===== config.mk =====
export PLATFORM = asap7
export DESIGN_NAME = spi_reg_master_flat
export DESIGN_NICKNAME = d
export VERILOG_FILES = /design/src/rtl/spi_pkg.sv /design/src/rtl/spi_reg_master_if.sv /design/src/rtl/spi_reg_master_half_period_counter.sv /design/src/rtl/spi_reg_master.sv /design/src/flat_wrapper.sv
export SDC_FILE = /design/constraint.sdc
export NUM_CORES = 1
export LEC_CHECK = 0
export BUFFER_PORTS_ARGS = -buffer_cell BUFx2_ASAP7_75t_R
export CAP_MARGIN = 20
export CORE_MARGIN = 3
export CORE_UTILIZATION = 48
export CORNER = BC
export DETAILED_ROUTE_END_ITERATION = 8
export PLACE_DENSITY = 0.69
export SLEW_MARGIN = 5
export SYNTH_ARGS = -nofsm -noshare
export SYNTH_HDL_FRONTEND = slang
export SYNTH_SLANG_ARGS = --single-unit

===== constraint.sdc =====
# times in ps, capacitances in fF
create_clock -name clk -period 398 [get_ports clk]
set_input_delay 59.7 -clock clk [delete_from_list [all_inputs] [get_ports clk]]
set_output_delay 59.7 -clock clk [all_outputs]
set_load 2 [all_outputs]

===== src/rtl/spi_pkg.sv =====
`default_nettype none
// ============================================================================
// Module   : spi_pkg
// Purpose  : Shared FSM state encoding and command-byte constants for the
//            spi_reg master/slave pair.
// Revision : 1.0 - initial release
// ============================================================================
package spi_pkg;

    typedef enum logic [2:0] {
        IDLE    = 3'd0,
        SETUP   = 3'd1,
        CMD     = 3'd2,
        GAP     = 3'd3,
        DATA    = 3'd4,
        HOLD    = 3'd5,
        RECOVER = 3'd6
    } spi_state_t;

    localparam int REG_W_DFLT = 8;
    // Position of the read/write flag in the command byte, as decoded by spi_reg.
    localparam int CMD_RW_BIT = REG_W_DFLT - 1;

endpackage
`default_nettype wire


===== src/rtl/spi_reg_master_if.sv =====
`default_nettype none
// ============================================================================
// Module   : spi_reg_master_if
// Purpose  : Register-access request bus between a requester and spi_reg_master.
// Revision : 1.0 - initial release
// ============================================================================
interface spi_reg_master_if #(
    parameter int ADDR_W = 3,
    parameter int REG_W  = 8
);
    logic              start;
    logic              rw;
    logic [ADDR_W-1:0] addr;
    logic [REG_W-1:0]  wdata;
    logic              busy;
    logic              done;
    logic [REG_W-1:0]  rdata;

    modport master (output start, rw, addr, wdata, input busy, done, rdata);
    modport slave  (input start, rw, addr, wdata, output busy, done, rdata);
endinterface
`default_nettype wire


===== src/rtl/spi_reg_master_half_period_counter.sv =====
`default_nettype none
// ============================================================================
// Module   : spi_half_period_counter
// Purpose  : Free-running CLK_DIV cycle counter; tick marks the last cycle of
//            each half-period, pre_tick the cycle before it.
// Revision : 1.0 - initial release
// ============================================================================
module spi_half_period_counter #(
    parameter int CLK_DIV = 4
) (
    input  wire logic clk,
    input  wire logic rst,
    input  wire logic ena,
    input  wire logic load,
    output logic      tick,
    output logic      pre_tick
);
    localparam int                CNT_W  = $clog2(CLK_DIV);
    localparam logic [CNT_W-1:0]  C_LOAD = CNT_W'(CLK_DIV - 1);

    logic [CNT_W-1:0] r_cnt;

    // Reloads itself on every tick so consecutive phases chain without gaps.
    always_ff @(posedge clk or posedge rst) begin
        if (rst) begin
            r_cnt <= C_LOAD;
        end else if (load) begin
            r_cnt <= C_LOAD;
        end else if (ena) begin
            r_cnt <= (r_cnt == '0) ? C_LOAD : r_cnt - 1'b1;
        end
    end

    assign tick     = ena && (r_cnt == '0);
    assign pre_tick = (r_cnt == CNT_W'(1));

endmodule
`default_nettype wire


===== src/rtl/spi_reg_master.sv =====
`default_nettype none
// ============================================================================
// Module   : spi_reg_master
// Purpose  : Mode-0 SPI master issuing two-byte (command, data) register
//            frames to the spi_reg slave; captures MISO for reads.
// Revision : 1.0 - initial release
// ============================================================================
module spi_reg_master
    import spi_pkg::*;
#(
    parameter int ADDR_W  = 3,
    parameter int REG_W   = REG_W_DFLT,
    parameter int CLK_DIV = 4
) (
    input  wire logic        clk,
    input  wire logic        rst,
    input  wire logic        ena,
    spi_reg_master_if.slave  bus,
    output logic             spi_clk,
    output logic             spi_cs_n,
    output logic             spi_mosi,
    input  wire logic        spi_miso
);
    localparam int               BIT_W      = $clog2(REG_W);
    localparam logic [BIT_W-1:0] C_LAST_BIT = BIT_W'(REG_W - 1);

    spi_state_t       r_state;
    logic [REG_W-1:0] r_cmd_sh;
    logic [REG_W-1:0] r_data_sh;
    logic [REG_W-1:0] r_rx;
    logic [REG_W-1:0] r_rdata;
    logic [BIT_W-1:0] r_bit;
    logic             r_half;
    logic             r_rw;
    logic             r_busy;
    logic             r_done;
    logic             r_sclk;
    logic             r_csn;
    logic             r_mosi;
    logic [REG_W-1:0] w_cmd;
    logic             w_tick;
    logic             w_pre_tick;

    always_comb begin
        w_cmd              = '0;
        w_cmd[REG_W-1]     = bus.rw;
        w_cmd[ADDR_W-1:0]  = bus.addr;
    end

    spi_half_period_counter #(
        .CLK_DIV (CLK_DIV)
    ) u_hp_cnt (
        .clk      (clk),
        .rst      (rst),
        .ena      (ena),
        .load     (r_state == IDLE),
        .tick     (w_tick),
        .pre_tick (w_pre_tick)
    );

    always_ff @(posedge clk or posedge rst) begin
        if (rst) begin
            r_state   <= IDLE;
            r_cmd_sh  <= '0;
            r_data_sh <= '0;
            r_rx      <= '0;
            r_rdata   <= '0;
            r_bit     <= '0;
            r_half    <= 1'b0;
            r_rw      <= 1'b0;
            r_busy    <= 1'b0;
            r_done    <= 1'b0;
            r_sclk    <= 1'b0;
            r_csn     <= 1'b1;
            r_mosi    <= 1'b0;
        end else if (ena) begin
            r_done <= 1'b0;
            case (r_state)
                IDLE: begin
                    if (bus.start) begin
                        r_state   <= SETUP;
                        r_busy    <= 1'b1;
                        r_csn     <= 1'b0;
                        r_cmd_sh  <= w_cmd;
                        // Reads clock out zeros in the data byte.
                        r_data_sh <= bus.rw ? bus.wdata : '0;
                        r_rw      <= bus.rw;
                        r_mosi    <= w_cmd[REG_W-1];
                        r_bit     <= '0;
                        r_half    <= 1'b0;
                    end
                end
                SETUP: begin
                    if (w_tick) r_state <= CMD;
                end
                CMD, DATA: begin
                    if (w_tick) begin
                        if (!r_sclk) begin
                            r_sclk <= 1'b1;
                            r_rx   <= {r_rx[REG_W-2:0], spi_miso};
                        end else begin
                            r_sclk <= 1'b0;
                            r_bit  <= r_bit + 1'b1;
                            if (r_bit == C_LAST_BIT) begin
                                r_bit <= '0;
                                if (r_state == CMD) begin
                                    r_state <= GAP;
                                    r_mosi  <= r_data_sh[REG_W-1];
                                end else begin
                                    r_state <= HOLD;
                                    r_mosi  <= 1'b0;
                                end
                            end else if (r_state == CMD) begin
                                r_cmd_sh <= r_cmd_sh << 1;
                                r_mosi   <= r_cmd_sh[REG_W-2];
                            end else begin
                                r_data_sh <= r_data_sh << 1;
                                r_mosi    <= r_data_sh[REG_W-2];
                            end
                        end
                    end
                end
                GAP: begin
                    // Two half-periods: slave decodes the command and loads TX.
                    if (w_tick) begin
                        r_half <= ~r_half;
                        if (r_half) r_state <= DATA;
                    end
                end
                HOLD: begin
                    if (w_tick) begin
                        r_state <= RECOVER;
                        r_csn   <= 1'b1;
                    end
                end
                RECOVER: begin
                    if (w_pre_tick) begin
                        r_done <= 1'b1;
                        if (!r_rw) r_rdata <= r_rx;
                    end
                    if (w_tick) begin
                        r_state <= IDLE;
                        r_busy  <= 1'b0;
                    end
                end
                default: r_state <= IDLE;
            endcase
        end
    end

    assign bus.busy  = r_busy;
    assign bus.done  = r_done;
    assign bus.rdata = r_rdata;
    assign spi_clk   = r_sclk;
    assign spi_cs_n  = r_csn;
    assign spi_mosi  = r_mosi;

endmodule
`default_nettype wire


===== src/flat_wrapper.sv =====
// flat-port wrapper written by rule: the top's interface ports become plain ports
module spi_reg_master_flat import spi_pkg::*;
#(
    parameter int ADDR_W  = 3,
    parameter int REG_W   = REG_W_DFLT,
    parameter int CLK_DIV = 4
)
  (clk, rst, ena, spi_clk, spi_cs_n, spi_mosi, spi_miso, bus_start, bus_rw, bus_addr, bus_wdata, bus_busy, bus_done, bus_rdata);
  spi_reg_master_if #(.ADDR_W(ADDR_W), .REG_W(REG_W)) bus_i ();
  input  wire logic clk;
  input  wire logic rst;
  input  wire logic ena;
  output logic spi_clk;
  output logic spi_cs_n;
  output logic spi_mosi;
  input  wire logic spi_miso;
  input wire logic [$bits(bus_i.start)-1:0] bus_start;
  input wire logic [$bits(bus_i.rw)-1:0] bus_rw;
  input wire logic [$bits(bus_i.addr)-1:0] bus_addr;
  input wire logic [$bits(bus_i.wdata)-1:0] bus_wdata;
  output wire logic [$bits(bus_i.busy)-1:0] bus_busy;
  output wire logic [$bits(bus_i.done)-1:0] bus_done;
  output wire logic [$bits(bus_i.rdata)-1:0] bus_rdata;
  assign bus_i.start = bus_start;
  assign bus_i.rw = bus_rw;
  assign bus_i.addr = bus_addr;
  assign bus_i.wdata = bus_wdata;
  assign bus_busy = bus_i.busy;
  assign bus_done = bus_i.done;
  assign bus_rdata = bus_i.rdata;
  spi_reg_master #(.ADDR_W(ADDR_W), .REG_W(REG_W), .CLK_DIV(CLK_DIV)) u_core (.clk(clk), .rst(rst), .ena(ena), .bus(bus_i), .spi_clk(spi_clk), .spi_cs_n(spi_cs_n), .spi_mosi(spi_mosi), .spi_miso(spi_miso));
endmodule

Yosys cells after proc, flatten, opt, wreduce, memory -nomap -nowiden --
Cells that the tools add are included.
Cells by class: multiplexer cells 50, equal/unequal tests 20, reduce and logical (&&, ||, !) cells 20, add/subtract/negate cells 2, bitwise gates (word level) 3
Operators by type and width (count):
- 2-to-1 mux 8 bit | 6
- 2-to-1 mux 3 bit | 14
- 2-to-1 mux 7 bit | 5
- AND reduction 4 bit | 5
- one-hot mux 3 bit (6 select lines) | 1
- inequality test 2 bit, second input constant | 8
- one-hot mux 8 bit (2 select lines) | 1
- 2-to-1 mux 1 bit | 14
- one-hot mux 7 bit (2 select lines) | 1
- AND reduction 7 bit | 2
- == test 3 bit, second input constant | 4
- AND reduction 10 bit | 1
- nonzero test 2 bit | 5
- inequality test 2 x 1 -> 1 bit, second input constant | 4
- one-hot mux 1 bit (2 select lines) | 4
- == test 3 x 2 -> 1 bit, second input constant | 2
- 2-to-1 mux 2 bit | 3
- one-hot mux 3 bit (2 select lines) | 1
- AND reduction 3 bit | 2
- AND reduction 5 bit | 1
- adder 3 x 1 -> 3 bit, second input constant | 1
- == test 3 x 1 -> 1 bit, second input constant | 1
- zero test 3 bit | 1
- NOT 1 bit | 3
- 5 further kinds | 5
Word-level totals: bits of input ports 17, bits in registers 46

Depth between registers and ports, before layout --
depth after elaboration 6, mapped depth 8, depth with buffers taken out 5

Cells and area by module --
From an unflattened synthesis, not the netlist that was laid out.
Second synthesis, totals: cell total of the unflattened synthesis 234, area, all modules 35.750 um^2
By module, submodules not included:
- spi_reg_master | area an instance 34.030 um^2, cells an instance 222, instances 1
- spi_half_period_counter | area an instance 1.720 um^2, cells an instance 12, instances 1

Least setup slack after synthesis --
Ideal clock, no wire load.
kind input-to-reg, start point input port ena, end point register u_core.r_state[2], path slack 188.3 ps, stages 7, library setup time 14.6 ps, required time 383.4 ps, arrival time 195.1 ps, cells stage by stage BUFx6f > AND3x1 > BUFx6f > AND5x2 > OA211x2 > AND3x1 > AO21x2
On the way: longest elaborated chain between the ends 3, elaborated cells between the ends (all ways) 7, classes of those cells eq/ne (5); reduce/logical (2)
RTL lines:
- from (decl) | line flat_wrapper.sv:12 | input wire logic ena;
- logical AND 1 bit | line spi_reg_master_half_period_counter.sv:34 | assign tick = ena && (r_cnt == '0);
- inequality test 2 bit (no line)
- AND reduction 10 bit (no line) *
- to (signal assigned) | line spi_reg_master.sv:63 | r_state <= IDLE;
- to (signal assigned) | line spi_reg_master.sv:81 | r_state <= SETUP;
- to (signal assigned) | line spi_reg_master.sv:94 | if (w_tick) r_state <= CMD;
- to (decl) | line spi_reg_master.sv:27 | spi_state_t r_state;
Mark *: on every way between the ends. The rest lies on a longest branch, timed or not. A chain may end at the register's enable or synchronous reset.

Final worst setup path --
start point register u_core.r_state[1], end point register u_core.r_rx[7]
On the way: longest elaborated chain between the ends 3, elaborated cells between the ends (all ways) 4, classes of those cells eq/ne (2); reduce/logical (2)
RTL lines:
- == test 3 bit or == test 3 x 2 -> 1 bit (tied branches) | line spi_reg_master.sv:78 | case (r_state)
- OR reduction 2 bit * | line spi_reg_master.sv:78
- AND reduction 4 bit (no line) *
- to (signal assigned) | line spi_reg_master.sv:100 | r_rx <= {r_rx[REG_W-2:0], spi_miso};
- to (decl) | line spi_reg_master.sv:30 | logic [REG_W-1:0] r_rx;
Marked as above.

==> results list <==
* Final number of max-transition violations: 0
- Clock tree synthesis inserted a total of 5 buffers.
- The final layout contains routed wiring with a total length of 625 µm.
- For the worst-skew pair, the clock arrives at the later sink with an insertion delay of 41 ps.
- Max-cap violations in this run came to 0.
* TritonCTS clock tree: done
- Result of the run: finished clean
- Tightest Hold Check Type: in2reg
- GRT Overall Usage: 3.671%
- Endpoint kind of the worst setup timing path: register
- The synthesized design spends more area on one cell type than any other, namely DFFASRHQNx1_ASAP7_75t_R.
- The routed design could run at a clock period as short as 251.4 ps.
- The die is 14.59 µm wide.
* Portion of the clock cycle consumed by the worst path in the final layout: 63.18%
- XOR/XNOR Fraction of Synth Area: 2.262%
* Non-filler instance count after layout: 366
* Initial Util: 51.31%
- Share of synthesized cell area in and, or, nand and nor gates: 18.01%
* Port-buffer cells: 29
- After routing, the total negative slack on setup checks comes to 0 ps.
- GP Congestion: 0.5342
* Die area: 213.0 µm²
- Resized Gates After CTS: 0
- The first routing iteration left 96 violations.
* Core area: 69.11 µm²
- Drt first pass iters: 4
- Final antenna diode count: 0
- IO Count: 30
* Vias per cell: 6.219
- Required time worst endpoint: 426 ps
- In this run the worst path has a maximum fanout of 15.
- The tree is rooted in a BUFx2_ASAP7_75t_R.
- Half-perimeter wire length after placement: 481.7 µm
- Dividing total power by cell area gives a power density of 18320 nW/µm².
- Leakage power summed over all cells: 0.01963 µW
- Largest cells by area after synthesis: DFFASRHQNx1_ASAP7_75t_R 49%, OA21x2_ASAP7_75t_R 7.2%, NAND2x1_ASAP7_75t_R 4.9%, INVx1_ASAP7_75t_R 4.1%, AND3x1_ASAP7_75t_R 3.5%
* Clock Pin Slew Worst Setup and Hold Paths: 30 ps
- Final total power: 748.8 µW
- Number of synthesized register bits: 46
- Routed Antenna Nets: 0
- The mapped netlist covers 35.46 µm².
* Register cell area after layout: 17.44 µm²
- Routed vias: 2276
- Final hold slack: 30.44 ps
- FP Rows: 30
* Worst VDD drop: 4.030 mV
* Post-synthesis cell count: 235
- Syn_area_per_cell: 0.1509 µm²
* Combinational family with the most area after synthesis: compound AO/OA/AOI/OAI gates
* Synthesized-area fraction occupied by ao, oa, aoi and oai cells: 22.41%
- Number of hold violations in the final report: 0
* Arrival time at the worst endpoint: 280 ps
* Overall die height: 14.59 µm
- From synthesis to final layout, the design area changed by 15.29%.
- For this run the aggregate overflow at the end of global routing stands at 0.
- Between clock sinks in the finished design, the worst skew comes to 3.742 ps.
* Most repeated cell in the gate-level netlist after synthesis: DFFASRHQNx1_ASAP7_75t_R
* Setup repair after global routing missed its margin: false
- In this run the post-CTS setup repair buffer count came out at 0.
- Synthesized-area fraction occupied by adder cells: 0%
- The multi-input combinational cells in the finished layout cover a total of 15.13 µm².
- DRC errors left: 0
- After filler insertion, the fill cell instance count of the layout stands at 393.
* Maximum clock frequency: 3977 MHz
- The netlist uses 34 different library cells.
- The clock tree synthesis step divided the H-tree into 2 levels.
* Share of flip-flops with an asynchronous set or reset: 100.0%
- The number of global-route vias before repair came to 2144.
- First-pass GRT wire length: 1038 µm
- Pin count of the biggest net entering global routing: 32
- In this run the tightest slew margin relative to its limit is 66.65%.
* Most frequent cells after synthesis: 46 x DFFASRHQNx1_ASAP7_75t_R, 33 x INVx1_ASAP7_75t_R, 25 x OA21x2_ASAP7_75t_R
- The share of synthesized area in the top cell type comes to 49.18%.
- Number of placed instances, taps included: 358
- The most used flip-flop cell after synthesis is DFFASRHQNx1_ASAP7_75t_R.
- Setup violations remaining at the end of the flow were counted as 0.
- Total Nets Final: 322
- Number of buffers added to fix hold violations after cts: 0
- Actual slew at the worst max-slew pin: 106.7 ps
* Register area share after synthesis: 49.18%
* DR WL/cell: 1.708 µm
* Number of buffers on the longest clock path: 2
* Sort of element at the start of the critical path: register
* Critical Setup Path Class: reg2reg
- Cells with a size suffix above 1 make up 29.74% of the layout.
- Total of warnings raised by yosys: 1
* Clock sink count: 46
==> report_power, final <==
| group | internal [µW] | switching (µW) |
|---|---|---|
| Combinational | 162 | 167 |
| Clock | 39.7 | 57.4 |
| Sequential | 254 | 69.3 |
==> placed cells by master (no fill, tap or decap), drive strengths merged <==
| master | instances |
|---|---|
| AND2 | 6 |
| AND3 | 15 |
| AND4 | 3 |
| AND5 | 1 |
| AO21 | 10 |
| AO22 | 1 |
| AO221 | 7 |
| AO32 | 1 |
| AOI21 | 10 |
| BUF | 37 |
| DFFASRHQN | 46 |
| INV | 36 |
| NAND2 | 22 |
| NAND3 | 2 |
| NOR2 | 3 |
| OA21 | 25 |
| OA211 | 7 |
| OAI21 | 8 |
| OAI22 | 2 |
| OR2 | 1 |
| OR3 | 8 |
| OR4 | 3 |
| OR5 | 1 |
| TIEHI | 46 |
| XNOR2 | 3 |
| XOR2 | 2 |
==> per-layer routing <==
layer  wire (µm)  share of wire (%)  track usage, %  vias to the layer above
M7             0                  0               0                        -
M6             0                  0               0                        0
M5            25                4.0           1.222                        0
M4            76                 12           2.315                       18
M3           275                 44           6.407                       97
M2           247                 40           8.120                     1271
M1             -                  -               -                      890
==> path summary, 6_finish.rpt <==
kind	startpoint	to	slack, ps	cells past startpoint
setup / recovery	u_core.r_state[1]	u_core.r_rx[7]	147	5
min in group asynchronous	rst	u_core.r_data_sh[2]	35	2
hold reg to reg	u_core.r_cmd_sh[4]	u_core.r_cmd_sh[4]	38	1
max in group asynchronous	rst	u_core.bus.rdata[5]	283	3
setup reg to reg	u_core.r_state[1]	u_core.r_rx[7]	147	5
hold / removal	spi_miso	u_core.r_rx[0]	30	2
==> kinds of logic (layout without fill, tap and decap cells) <==
family	Yosys count	in the layout
other cells	1	46
flops	46	46
compound gates	71	71
buf+inv	47	73
xor+xnor	5	5
simple gates	65	65
==> per-stage QoR <==
stage | util, % | area (µm²) | setup slack, ps
after floorplan | - | 37.43 | 188.3
after global placement | 58.04 | 40.11 | 150.8
after detailed placement | 58.04 | 40.11 | 148.9
after CTS | 59.16 | 40.88 | 146.8
after global routing | 59.16 | 40.88 | 136.1
final | 59.16 | 40.88 | 146.6
==> layout make-up <==
type	instances	share of cell area, %
well taps	60	4.280
tie cells	46	4.922
flip-flops and latches	46	42.65
inverters	35	3.852
clock buffers	7	1.641
clock inverters	1	0.2496
repair buffers	30	5.385
multi-input cells	141	37.02
==> flip-flops by register name, indices dropped and copies added, names as in the netlist, 2 cells and up <==
register / count
u_core.bus.rdata: 8
u_core.r_bit: 3
u_core.r_cmd_sh: 7
u_core.r_data_sh: 8
u_core.r_rx: 8
u_core.r_state: 3
u_core.u_hp_cnt.r_cnt: 2
==> worst max-delay path: stages, from the launching register on <==
cell and delay [ps]:
DFFASRHQNx1_ASAP7_75t_R 87, XOR2x2_ASAP7_75t_R 46, AND3x1_ASAP7_75t_R 44, NAND2x2_ASAP7_75t_R 28, NAND2x1_ASAP7_75t_R 14, OA21x2_ASAP7_75t_R 17
Power figures use the tool's default switching activity.
